### config.mk
export PLATFORM = ihp-sg13g2
export DESIGN_NAME = fir_coeff_reloader
export DESIGN_NICKNAME = d
export VERILOG_FILES = /design/src/rtl/fir_coeff_reloader.sv
export SDC_FILE = /design/constraint.sdc
export NUM_CORES = 1
export LEC_CHECK = 0
export ABC_CLOCK_PERIOD_IN_PS = 1400
export BUFFER_PORTS_ARGS = -buffer_cell sg13g2_buf_2
export CELL_PAD_IN_SITES_DETAIL_PLACEMENT = 2
export CELL_PAD_IN_SITES_GLOBAL_PLACEMENT = 2
export CORE_MARGIN = 20
export CORE_UTILIZATION = 42
export CTS_CLUSTER_DIAMETER = 80
export DETAILED_ROUTE_END_ITERATION = 8
export GPL_TIMING_DRIVEN = 0
export MAX_ROUTING_LAYER = Metal4
export PLACE_DENSITY_LB_ADDON = 0.12
export SKIP_LAST_GASP = 1
export SYNTH_ARGS = -nofsm -noshare
export SYNTH_HDL_FRONTEND = slang
export SYNTH_SLANG_ARGS = --single-unit
### constraint.sdc
create_clock -name clkfir -period 1.4 [get_ports clkfir]
set_input_delay 0.28 -clock clkfir [delete_from_list [all_inputs] [get_ports clkfir]]
set_output_delay 0.28 -clock clkfir [all_outputs]
set_load 0.02 [all_outputs]
### src/rtl/fir_coeff_reloader.sv
// Coefficient bank plus reload transmitter feeding the FIR core's reload and config channels.
// Optional stall watchdog is enabled by defining FIR_RELOAD_TIMEOUT_EN.
module fir_coeff_reloader #(
  parameter int NUM_TAPS = 32,
  parameter int ADDR_W   = 5
) (
  input  logic                 clkfir,
  input  logic                 reset,
  input  logic                 wr_en,
  input  logic [ADDR_W-1:0]    wr_addr,
  input  logic signed [15:0]   wr_data,
  input  logic                 commit,
  output logic                 reload_valid,
  input  logic                 reload_ready,
  output logic                 reload_last,
  output logic signed [15:0]   reload_coeff,
  output logic                 config_valid,
  input  logic                 config_ready,
  input  logic                 tlast_missing,
  input  logic                 tlast_unexpected,
  output logic                 busy,
  output logic                 done,
  output logic [2:0]           error
);

  typedef enum logic [2:0] {
    IDLE,
    FETCH,
    STREAM,
    CONFIG,
    DONE
  } state_t;

  localparam logic [ADDR_W-1:0] LAST_BEAT = ADDR_W'(NUM_TAPS - 1);

  state_t             state_q;
  logic [ADDR_W-1:0]  beat_q;
  logic [ADDR_W-1:0]  beat_d;
  logic               reloadValid_q;
  logic               reloadLast_q;
  logic signed [15:0] reloadCoeff_q;
  logic               configValid_q;
  logic               busy_q;
  logic               done_q;
  logic [2:0]         error_q;
  logic [2:0]         error_d;

  logic signed [15:0] bank_q [NUM_TAPS];

  logic bankWe;
  logic commitAccept;
  logic reloadFire;
  logic timeoutHit;

  assign commitAccept = (state_q == IDLE) && commit;
  assign bankWe       = wr_en && (state_q == IDLE) && (32'(wr_addr) < NUM_TAPS);
  assign reloadFire   = reloadValid_q && reload_ready;
  assign beat_d       = beat_q + ADDR_W'(1);

`ifdef FIR_RELOAD_TIMEOUT_EN
  logic [9:0] wdog_q;
  logic       stalled;

  // Watchdog counts consecutive valid-without-ready cycles; the 1024th aborts.
  assign stalled    = (reloadValid_q && !reload_ready) || (configValid_q && !config_ready);
  assign timeoutHit = stalled && (wdog_q == 10'h3FF);

  always_ff @(posedge clkfir or posedge reset) begin
    if (reset) begin
      wdog_q <= '0;
    end else if (stalled && !timeoutHit) begin
      wdog_q <= wdog_q + 10'd1;
    end else begin
      wdog_q <= '0;
    end
  end
`else
  assign timeoutHit = 1'b0;
`endif

  // Event pulses set flags in any state; an accepted commit clears them first.
  assign error_d = (commitAccept ? 3'b000 : error_q)
                 | {timeoutHit, tlast_unexpected, tlast_missing};

  always_ff @(posedge clkfir) begin
    if (bankWe) begin
      bank_q[wr_addr] <= wr_data;
    end
  end

  always_ff @(posedge clkfir or posedge reset) begin
    if (reset) begin
      state_q       <= IDLE;
      beat_q        <= '0;
      reloadValid_q <= 1'b0;
      reloadLast_q  <= 1'b0;
      reloadCoeff_q <= '0;
      configValid_q <= 1'b0;
      busy_q        <= 1'b0;
      done_q        <= 1'b0;
      error_q       <= '0;
    end else begin
      done_q  <= 1'b0;
      error_q <= error_d;
      case (state_q)
        IDLE: begin
          if (commit) begin
            beat_q  <= '0;
            busy_q  <= 1'b1;
            state_q <= FETCH;
          end
        end
        FETCH: begin
          reloadCoeff_q <= bank_q[0];
          reloadLast_q  <= 1'b0;
          reloadValid_q <= 1'b1;
          state_q       <= STREAM;
        end
        STREAM: begin
          if (timeoutHit) begin
            reloadValid_q <= 1'b0;
            reloadLast_q  <= 1'b0;
            busy_q        <= 1'b0;
            state_q       <= IDLE;
          end else if (reloadFire) begin
            if (beat_q == LAST_BEAT) begin
              reloadValid_q <= 1'b0;
              reloadLast_q  <= 1'b0;
              configValid_q <= 1'b1;
              state_q       <= CONFIG;
            end else begin
              // Next coefficient is loaded on the accepting edge so beats run back to back.
              beat_q        <= beat_d;
              reloadCoeff_q <= bank_q[beat_d];
              reloadLast_q  <= (beat_d == LAST_BEAT);
            end
          end
        end
        CONFIG: begin
          if (timeoutHit) begin
            configValid_q <= 1'b0;
            busy_q        <= 1'b0;
            state_q       <= IDLE;
          end else if (config_ready) begin
            configValid_q <= 1'b0;
            busy_q        <= 1'b0;
            done_q        <= 1'b1;
            state_q       <= DONE;
          end
        end
        DONE: begin
          state_q <= IDLE;
        end
        default: begin
          reloadValid_q <= 1'b0;
          reloadLast_q  <= 1'b0;
          configValid_q <= 1'b0;
          busy_q        <= 1'b0;
          state_q       <= IDLE;
        end
      endcase
    end
  end

  assign reload_valid = reloadValid_q;
  assign reload_last  = reloadLast_q;
  assign reload_coeff = reloadCoeff_q;
  assign config_valid = configValid_q;
  assign busy         = busy_q;
  assign done         = done_q;
  assign error        = error_q;

endmodule

==> results of run 1 <==
-- power groups by stage --
stage | Combinational (mW) | Clock (mW) | Sequential (mW)
floorplan | 5.42 | 0 | 24.3
global placement | 8.70 | 0 | 24.4
detailed placement | 9.87 | 0 | 24.5
CTS | 12.0 | 15.2 | 24.4
global route | 14.4 | 16.0 | 24.6
finish | 13.9 | 15.5 | 24.5
-- flip-flops by register name (all words and copies together), names as in the netlist --
name,flops
config_valid,1
busy,1
reload_last,1
error,2
done,1
bank_q,512
state_q,3
reload_valid,1
reload_coeff,16
beat_q,5
-- area by class of cell --
| class | count | share of cell area |
|---|---|---|
| plain buffers | 250 | 0.0675 |
| multi-input cells | 1250 | 0.273 |
| clock inverters | 3 | 0.000323 |
| tie cells | 513 | 0.0552 |
| clock buffers | 98 | 0.0656 |
| inverters | 42 | 0.00368 |
| flip-flops and latches | 543 | 0.394 |
| repair buffers | 429 | 0.141 |
-- cell usage after synthesis (3+ instances only) --
library cell and n:
and2_1 16, nor2_2 4, a22oi_1 128, mux2_1 640, dfrbpq_1 543, or3_1 4
buf_8 27, nor2b_1 18, o21ai_1 91, nor3_2 3, nand2b_1 13, nand3_1 18
nand2_1 64, a21o_1 28, buf_1 117, a21oi_1 53, buf_4 48, nor4_1 36
buf_2 61, nor2_1 39, buf_16 3, a221oi_1 83, inv_1 40
-- layout by cell type, fill, tap and decap left out, types with 3 or more instances in the layout --
| cell type | count |
|---|---|
| a21o_1 | 28 |
| a21oi_1 | 52 |
| a221oi_1 | 83 |
| a22oi_1 | 128 |
| and2_1 | 14 |
| buf_1 | 221 |
| buf_16 | 252 |
| buf_2 | 87 |
| buf_4 | 52 |
| buf_8 | 165 |
| dfrbpq_1 | 538 |
| dfrbpq_2 | 5 |
| inv_1 | 41 |
| mux2_1 | 640 |
| nand2_1 | 47 |
| nand2_2 | 17 |
| nand2b_1 | 12 |
| nand3_1 | 18 |
| nor2_1 | 22 |
| nor2_2 | 21 |
| nor2b_1 | 11 |
| nor2b_2 | 7 |
| nor3_2 | 3 |
| nor4_1 | 9 |
| nor4_2 | 27 |
| o21ai_1 | 91 |
| or3_1 | 4 |
| tiehi | 512 |
-- timing repair --
action,in CTS,in global routing
setup buffers,114,107
endpoints found under the setup margin,537,539
pin swaps,61,68
gates cloned,0,0
gates resized for setup,533,324
-- per-stage QoR --
stage / worst slack, ns / power [mW] / TNS [ns]
floorplan: 0.0901 / 29.8 / 0
global placement: -0.581 / 33.1 / -147.55
detailed placement: -1.57 / 34.4 / -344.02
global route: -0.591 / 55.0 / -164.96
finish: -0.501 / 53.9 / -125.21
CTS: -0.320 / 51.7 / -72.33
-- kinds of logic (layout without fill, tap and decap cells) --
group / count (synthesis) / in the layout / synth area share
XOR/XNOR: 2 / 2 / 0.000609
other: 2 / 513 / 0.000305
AO/OA/AOI/OAI: 383 / 383 / 0.0893
flip-flops: 543 / 543 / 0.558
multiplexers: 642 / 642 / 0.245
AND/OR/NAND/NOR: 223 / 223 / 0.0413
buffers and inverters: 298 / 822 / 0.0651
-- metal layers --
layer / wire length, microns / GRT usage / up-vias
Metal1: - / - / 9620
Metal2: 92100 / 0.346 / 11415
Metal3: 78000 / 0.240 / 1002
Metal4: 10400 / 0.00659 / 0
Metal5: 0 / - / -
-- worst max-delay path by stage --
stage              start                to  slack [ns]
2_1_floorplan  beat_q[1]   reload_coeff[0]        0.09
3_3_place_gp   beat_q[1]   reload_coeff[6]       -0.58
3_5_place_dp   beat_q[0]  reload_coeff[10]       -1.57
4_1_cts        beat_q[1]   reload_coeff[6]       -0.32
5_1_grt        beat_q[1]   reload_coeff[0]       -0.59
6_report       beat_q[0]   reload_coeff[0]       -0.50
==> reports/metrics.yaml, run 1 <==
cts_hold_buf: 0
finalSetupViolCount: 532
synth_warnings: 1
first_pass_iters: 5
grt_start_max_net_pins: 17
cp_cell_sequence: "buf_8 -> buf_8 -> inv_2 -> buf_2 -> buf_4 -> buf_2 -> buf_8 -> a221oi_1 -> nor4_2 -> nor4_2 -> a22oi_1"
drive_gt1_frac: 0.206
r2r-start: "beat_q[0]"
synth.top_cell.area_share: 0.558
pwr-share-seq: 0.454
synthDistinctLibCells: 34
port_buffers: 31
synth-seq-cells: 543
reg2reg_depth: 11
grt_pass1_wl_microns: 220000
critPathArrivalTime_ns: 2.11
syn_area_sq_mm: 0.0477
leakage_nw: 3430
post_drt_wl_per_cell_microns: 57.7
gp_congestion: 0.599
fmax_ghz: 0.526
syn_to_final_growth_pct: 41.6
hold-path-cell-count: 2
synth.area.top_cells: "dfrbpq_1, mux2_1, a22oi_1"
final_area_sq_mm: 0.0675
via_count: 22037
critPathSlowestCell: "a221oi_1"
nWellTaps: 0
p_switching_mw: 14.2
crit_family: "buffers and inverters"
fin_crit_ns: 1.90
fanout_violations: 1
start_util: 0.426
clock_sinks: 543
hold_end: "error[1]"
cp-end-kind: "flop"
cts_tree: "done"
max-slew-margin-rel: 0.828
slew_viol_final: 0
die_width_microns: 377
p_per_area_mw_per_mm2: 799
cts_buffers: 86
worstPathMaxFanout: 8
drc: 0
max-clock-path-buffers: 3
critPathMaxStageDelay_ns: 0.31
cts_root_buf: "buf_16"
wl_microns: 181000
dp.cells: 2824
ir_drop_mv: 24.6
crit_buf_inv: 7
p_int_mw: 39.8
synth-main-ff-cell: "dfrbpq_1"
worstSetupPathType: "flop to flop"
fin_nets: 3144
r2r-end: "reload_coeff[0]"
num_rows: 88
hp-start: "tlast_unexpected"
first_iter_violations: 1938
r2r_slack_ns: -0.50
switching_share: 0.263
track_usage: 0.201
ant_nets: 0
dp_hpwl_microns: 119000
viasPerCell: 7.05
antenna_found_initial: 2
violations: "max-fanout violations, negative setup slack"
die_h_microns: 377
hold_viol_final: 0
grt_pass1_vias: 21832
min_period_over_period: 1.36
cpMostUsedCell: "buf_8"
fin_util: 0.603
num_io_pins: 53
register_area_sq_mm: 0.0266
core-area_sq_mm: 0.112
yosys.area.top_type: "dfrbpq_1"
comb_power_share: 0.258
maxCapViolations: 0
hold_path_class: "primary input to flop"
required_ns: 1.61
dpl-instance-area_sq_mm: 0.0530
skew_ns: 0.0124
die_area_sq_mm: 0.142
yosysSeqAreaShare: 0.558
status: "finished, violations left"
grt_overflow: 0
clk_pin_slew_worst_paths_ns: 0.03
final_cells: 3128
multi_input_area_sq_mm: 0.0184
synth.avg_cell_area_sq_um: 22.8
pwr-share-clk: 0.288
worstMarginPinSlew_ns: 0.432
path_depth: 11
timing.hold.ws_ns: 0.106
antennaDiodeCount: 0
synthCells: 2093
htreeDepth: 4
cp-start-kind: "flop"
clock_latency_ns: 0.35
rsz0062_at_grt: "yes"
setup_slack_ns: -0.501
fill_cells: 5726
(Power assumes the default switching activity.)
==> run 2: changes to the inputs <==
--- a/config.mk
+++ b/config.mk
@@ -5,15 +5,17 @@
 export SDC_FILE = /design/constraint.sdc
 export NUM_CORES = 1
 export LEC_CHECK = 0
-export ABC_CLOCK_PERIOD_IN_PS = 1400
+export ABC_CLOCK_PERIOD_IN_PS = 2100
 export BUFFER_PORTS_ARGS = -buffer_cell sg13g2_buf_2
 export CELL_PAD_IN_SITES_DETAIL_PLACEMENT = 2
 export CELL_PAD_IN_SITES_GLOBAL_PLACEMENT = 2
+export CORE_ASPECT_RATIO = 1.75
 export CORE_MARGIN = 20
-export CORE_UTILIZATION = 42
+export CORE_UTILIZATION = 45
 export CTS_CLUSTER_DIAMETER = 80
 export DETAILED_ROUTE_END_ITERATION = 8
 export GPL_TIMING_DRIVEN = 0
+export HOLD_SLACK_MARGIN = 0.02
 export MAX_ROUTING_LAYER = Metal4
 export PLACE_DENSITY_LB_ADDON = 0.12
 export SKIP_LAST_GASP = 1
==> constraint.sdc (replaced) <==
create_clock -name clkfir -period 2.1 [get_ports clkfir]
set_input_delay 0.42 -clock clkfir [delete_from_list [all_inputs] [get_ports clkfir]]
set_output_delay 0.42 -clock clkfir [all_outputs]
set_load 0.02 [all_outputs]
==> run 2 against run 1 <==
Compared with the run above:
- the flow finishes with violations (max-fanout violations)
- sequential power is 34% lower
- critical path depth up 2
- critical endpoint is now reload_coeff[7]
- combinational power down 49%
- worst setup slack gained 0.53 ns
- count of clock-buffer cells in the layout is 1 lower
- largest power group unchanged
- final area is 14% lower
- non-clock buffer count decreased by 196
- via count down 8.6%
- total power shrank 38%
- highest routed layer unchanged
- critical path type unchanged
- global-route usage hardly changed
- first-iteration DRC count fell by 25%
==> reports/metrics.yaml, run 2 (same netlist as run 1, synthesis figures left out) <==
layout_commonest_cell: "mux2_1"
setup_slack_ns: 0.0320  # +0.533 ns
ant_nets: 0  # unchanged
cp-start-kind: "flop"
crit_end: "reload_coeff[7]"
fin_nets: 2947  # -6.3%
setup_tns_ns: 0  # +125.21 ns
die_h_microns: 471  # +25%
reg2reg_depth: 13  # +2
switching_share: 0.249  # -0.0136
grt_pass1_wl_microns: 207000  # -6.2%
slew_viol_final: 0  # unchanged
place_ws_ns: -0.699  # +0.871 ns
grt_overflow: 0  # unchanged
worstMarginPinSlew_ns: 0.484  # +0.0520 ns
syn_to_final_growth_pct: 22.3
comb_power_share: 0.212  # -0.046
cts_root_buf: "buf_16"
p_int_mw: 25.1  # -37%
clk_pin_slew_worst_paths_ns: 0.03  # about the same
skew_ns: 0.00659  # -0.00584 ns
leakage_nw: 3280  # -4.3%
via_count: 20149  # -8.6%
start_util: 0.454  # +0.0282
num_io_pins: 53  # unchanged
violations: "max-fanout violations"
largest_reg_flops: 512  # unchanged
critPathArrivalTime_ns: 2.26  # +0.15 ns
htreeDepth: 4  # unchanged
r2r_slack_ns: 0.03  # +0.53 ns
clock_sinks: 543  # unchanged
wl_microns: 151000  # -16%
viasPerCell: 6.85  # -2.8%
first_pass_iters: 4  # -1
dpl-instance-area_sq_mm: 0.0530  # unchanged
ir_drop_mv: 9.04  # -63%
fin_util: 0.555  # -0.0474
hold_viol_final: 0  # unchanged
fin_crit_ns: 2.07  # +0.167 ns
drc: 0  # unchanged
nWellTaps: 0  # unchanged
gp_congestion: 0.591  # -1.3%
pwr-share-seq: 0.486  # +0.032
final_area_sq_mm: 0.0583  # -14%
grt_start_max_net_pins: 17  # unchanged
timing.hold.ws_ns: 0.250  # +0.144 ns
max-slew-margin-rel: 0.807  # -0.0207
final_cell_mix: "mux2_1, dfrbpq_1, tiehi"
cp-end-kind: "flop"
post_drt_wl_per_cell_microns: 51.3  # -11%
clock_latency_ns: 0.33  # -0.02 ns
hold_path_class: "primary input to flop"
required_ns: 2.30  # +0.69 ns
p_switching_mw: 8.33  # -41%
first_iter_violations: 1453  # -25%
die_area_sq_mm: 0.135  # -5.2%
port_buffers: 31  # unchanged
cts_hold_buf: 0  # unchanged
fill_cells: 5834  # +1.9%
finalSetupViolCount: 0  # -100%
top_register: "bank_q"
antenna_found_initial: 3  # +1
num_rows: 113  # +28%
r2r-start: "beat_q[0]"
fmax_ghz: 0.484  # -8.1%
final_cells: 2942  # -5.9%
worstPathMaxFanout: 8  # unchanged
core-area_sq_mm: 0.105  # -6.2%
cts_buffers: 85  # -1.2%
startpoint: "beat_q[0]"
maxCapViolations: 0  # unchanged
pwr-share-clk: 0.303  # +0.015
die_width_microns: 286  # -24%
fanout_violations: 3  # +2
p_per_area_mw_per_mm2: 573  # -28%
grt_pass1_vias: 20834  # -4.6%
drive_gt1_frac: 0.136  # -0.0707
dp_hpwl_microns: 120000  # +1.1%
worstSetupPathType: "flop to flop"
status: "finished, violations left"
max-clock-path-buffers: 3  # unchanged
min_period_over_period: 0.985  # -0.373
power.total_mw: 33.4  # -38%
r2r-end: "reload_coeff[7]"
dp.cells: 2824  # unchanged
rsz0062_at_grt: "yes"
track_usage: 0.200  # -0.000480
cts_tree: "done"
## run 2: cell types whose count changed in the layout (fill, tap and decap cells not counted), moves of 7 or more
cell	before	now
buf_8	165	38
buf_2	87	138
nor4_1	9	21
buf_1	221	214
buf_4	52	90
nor2_1	22	37
nand2_1	47	64
nand2_2	17	0
buf_16	252	100
nor2_2	21	6
antennanp	0	13
nor4_2	27	15
## run 2: per-layer routing
metal / wire length (microns) / global-route usage
Metal2: 83900 / 0.386
Metal3: 56200 / 0.193
Metal4: 10800 / 0.0242
Metal5: 0 / -
## run 2: how the worst min path moves through the flow
stage / from / endpoint / slack [ns] / cells past startpoint
2_1_floorplan: bank_q[10][14] / bank_q[10][14] / 0.30 / 1
3_3_place_gp: busy / busy / 0.29 / 2
3_5_place_dp: error[0] / error[0] / 0.30 / 1
4_1_cts: tlast_unexpected / error[1] / 0.19 / 2
5_1_grt: tlast_unexpected / error[1] / 0.18 / 2
6_report: tlast_unexpected / error[1] / 0.25 / 2
## run 2: worst max-delay path, stage by stage, from the launching register on
cell and delay (ns):
dfrbpq_1 0.17, buf_2 0.08, buf_4 0.10, buf_4 0.12, and2_1 0.10, buf_4 0.11, buf_4 0.14, buf_2 0.11
buf_2 0.17, a22oi_1 0.12, a21o_1 0.18, a221oi_1 0.32, nor4_2 0.13, a22oi_1 0.09
## run 2: power by group through the flow
stage               Sequential, mW  Combinational, mW  Clock (mW)
floorplan                     16.2               3.62           0
global placement              16.3               5.84           0
detailed placement            16.3               6.54           0
CTS                           16.2               6.80        10.1
global route                  16.3               7.50        10.5
finish                        16.2               7.07        10.1
## run 2: area by class of cell
cell class,instances,area (sq um),share of cell area
diodes,13,70.8,0.00121
clock inverters,1,5.44,0.0000934
tie cells,513,3720,0.0639
repair buffers,227,2180,0.0374
clock buffers,97,4400,0.0755
inverters,42,234,0.00401
flip-flops and latches,543,26600,0.456
plain buffers,256,2960,0.0508
multi-input cells,1250,18100,0.311
## run 2: timing repair
action	in CTS	in global routing
resized for setup	107	66
endpoints found under the setup margin	176	262
pin swaps	10	16
setup buffers	0	7
endpoints found under the hold margin	0	0
==> run 3: changes to the inputs <==
--- a/config.mk
+++ b/config.mk
@@ -10,7 +10,6 @@
 export CELL_PAD_IN_SITES_DETAIL_PLACEMENT = 2
 export CELL_PAD_IN_SITES_GLOBAL_PLACEMENT = 2
 export CORE_ASPECT_RATIO = 1.75
-export CORE_MARGIN = 20
 export CORE_UTILIZATION = 45
 export CTS_CLUSTER_DIAMETER = 80
 export DETAILED_ROUTE_END_ITERATION = 8
==> run 3 against run 2 <==
Compared with the run above:
- the run still ends with max-fanout violations unresolved
- total power about the same
- register-to-register slack about the same
- non-clock buffer count up 6
- maximum frequency up 0.50%
- final cell count down 0.24%
- global-route usage up 0.59 points
- final area about the same
- sequential power about the same
- clock power about the same
- hold slack worse by 0.0014 ns
- utilization about the same
- largest cell class unchanged
- highest routed layer unchanged
==> reports/metrics.yaml, run 3 (same netlist as run 1, synthesis figures left out) <==
die_width_microns: 281  # -1.7%
largest_reg_flops: 512  # unchanged
startpoint: "beat_q[2]"
p_per_area_mw_per_mm2: 573  # about the same
final_cell_mix: "mux2_1, dfrbpq_1, tiehi"
worstPathMaxFanout: 8  # unchanged
gp_congestion: 0.601  # +1.6%
num_rows: 113  # unchanged
num_io_pins: 53  # unchanged
clk_pin_slew_worst_paths_ns: 0.03  # about the same
status: "finished, violations left"
required_ns: 2.30  # about the same
max-slew-margin-rel: 0.817  # +0.0103
fanout_violations: 1  # -2
cts_hold_buf: 0  # unchanged
worstMarginPinSlew_ns: 0.458  # -0.0258 ns
r2r-end: "reload_coeff[5]"
slew_viol_final: 0  # unchanged
cpMostUsedCell: "buf_2"
via_count: 20057  # -0.46%
drive_gt1_frac: 0.137  # +0.00143
grt_pass1_wl_microns: 206000  # about the same
die_area_sq_mm: 0.131  # -2.8%
hold_end: "error[0]"
ant_nets: 0  # unchanged
cts_tree: "done"
cp-end-kind: "flop"
clock_sinks: 543  # unchanged
grt_overflow: 0  # unchanged
skew_ns: 0.00890  # +0.00232 ns
dpl-instance-area_sq_mm: 0.0530  # about the same
cp_cell_sequence: "buf_2 -> and4_1 -> nand2_1 -> buf_2 -> buf_1 -> a21o_1 -> buf_4 -> buf_2 -> buf_2 -> a221oi_1 -> nor4_1 -> a22oi_1"
violations: "max-fanout violations"
finalSetupViolCount: 0  # unchanged
fin_nets: 2953  # +0.20%
cts_root_buf: "buf_16"
place_ws_ns: -0.691  # +0.00755 ns
clock_latency_ns: 0.33  # about the same
core-area_sq_mm: 0.105  # unchanged
final_area_sq_mm: 0.0583  # about the same
port_buffers: 31  # unchanged
critPathMaxStageDelay_ns: 0.23  # -0.09 ns
fin_crit_ns: 2.06  # -0.0102 ns
worstSetupPathType: "flop to flop"
fmax_ghz: 0.486  # +0.50%
hold_path_class: "primary input to flop"
dp_hpwl_microns: 121000  # +0.23%
first_iter_violations: 1466  # +0.89%
ir_drop_mv: 8.81  # -2.6%
r2r_slack_ns: 0.04  # about the same
hp-start: "tlast_missing"
antenna_found_initial: 1  # -2
maxCapViolations: 0  # unchanged
critPathSlowestCell: "and4_1"
antennaDiodeCount: 0  # -13
syn_to_final_growth_pct: 22.4  # about the same
hold_viol_final: 0  # unchanged
grt_pass1_vias: 20973  # +0.67%
nWellTaps: 0  # unchanged
start_util: 0.454  # unchanged
critPathArrivalTime_ns: 2.25  # about the same
cts_buffers: 85  # unchanged
max-clock-path-buffers: 3  # unchanged
setup_slack_ns: 0.0422  # +0.0102 ns
cp-start-kind: "flop"
top_register: "bank_q"
hold-path-cell-count: 2  # unchanged
r2r-start: "beat_q[2]"
timing.hold.ws_ns: 0.249  # -0.00141 ns
fill_cells: 5882  # +0.82%
first_pass_iters: 5  # +1
track_usage: 0.206  # +0.00588
rsz0062_at_grt: "yes"
min_period_over_period: 0.980  # -0.00486
die_h_microns: 466  # -1.1%
htreeDepth: 4  # unchanged
viasPerCell: 6.83  # -0.22%
reg2reg_depth: 12  # -1
leakage_nw: 3270  # -0.33%
layout_commonest_cell: "mux2_1"
grt_start_max_net_pins: 17  # unchanged
wl_microns: 151000  # about the same
post_drt_wl_per_cell_microns: 51.4  # +0.28%
drc: 0  # unchanged
run 3: changes by cell type in the layout (fill, tap and decap cells not counted), sizes merged:
cell and delta:
antennanp -13, buf +6
run 3: critical path, delay by kind of cell, from the launching register on:
| kind | cells | cell delay, ns |
|---|---|---|
| compound gates | 3 | 0.45 |
| buf+inv | 6 | 0.87 |
| flops | 1 | 0.17 |
| simple gates | 3 | 0.44 |
run 3: what timing repair did:
item | CTS | global route
gates resized for setup | 109 | 74
cloned | 0 | 0
setup buffers | 3 | 9
setup endpoints to repair | 243 | 272
pin swaps | 8 | 26
run 3: cell type report:
| class | instances | area, sq um | share of cell area |
|---|---|---|---|
| Buffer | 256 | 2960 | 0.0507 |
| Clock buffer | 97 | 4400 | 0.0754 |
| Clock inverter | 1 | 5.44 | 0.0000933 |
| Inverter | 42 | 234 | 0.00401 |
| Multi-Input combinational cell | 1250 | 18100 | 0.311 |
| Sequential cell | 543 | 26600 | 0.456 |
| Tie cell | 513 | 3720 | 0.0638 |
| Timing Repair Buffer | 233 | 2280 | 0.0390 |
run 3: worst max path at each step:
| stage | slack [ns] | cells past startpoint | endpoint |
|---|---|---|---|
| after global placement | 0.1 | 8 | reload_coeff[10] |
| after detailed placement | -0.69 | 15 | reload_coeff[6] |
| after floorplan | 0.72 | 7 | bank_q[7][10] |
| after global routing | -0.04 | 12 | reload_coeff[13] |
| after CTS | -0.03 | 15 | reload_coeff[6] |
| final | 0.04 | 12 | reload_coeff[5] |
run 3: metal layers:
metal   global-route usage  vias to the layer above  routed length, microns
Metal1                   -                     9223                       -
Metal2               0.402                    10023                   81700
Metal3               0.194                      811                   55900
Metal4              0.0259                        0                   13300
Metal5                   -                        -                       0
run 3: through the flow:
stage	total power [mW]	cells	util	TNS (ns)
finish	33.5	2935	0.556	0
global route	34.3	2935	0.556	-0.344
CTS	33.1	2926	0.551	-0.0333
detailed placement	22.9	2825	0.505	-23.28
global placement	22.1	2635	0.492	0
floorplan	19.8	2604	-	0
run 3: report_power, final:
part / switching, mW / total (mW) / internal [mW]
Clock: 3.40 / 10.1 / 6.70
Combinational: 4.44 / 7.10 / 2.66
Sequential: 0.498 / 16.2 / 15.7
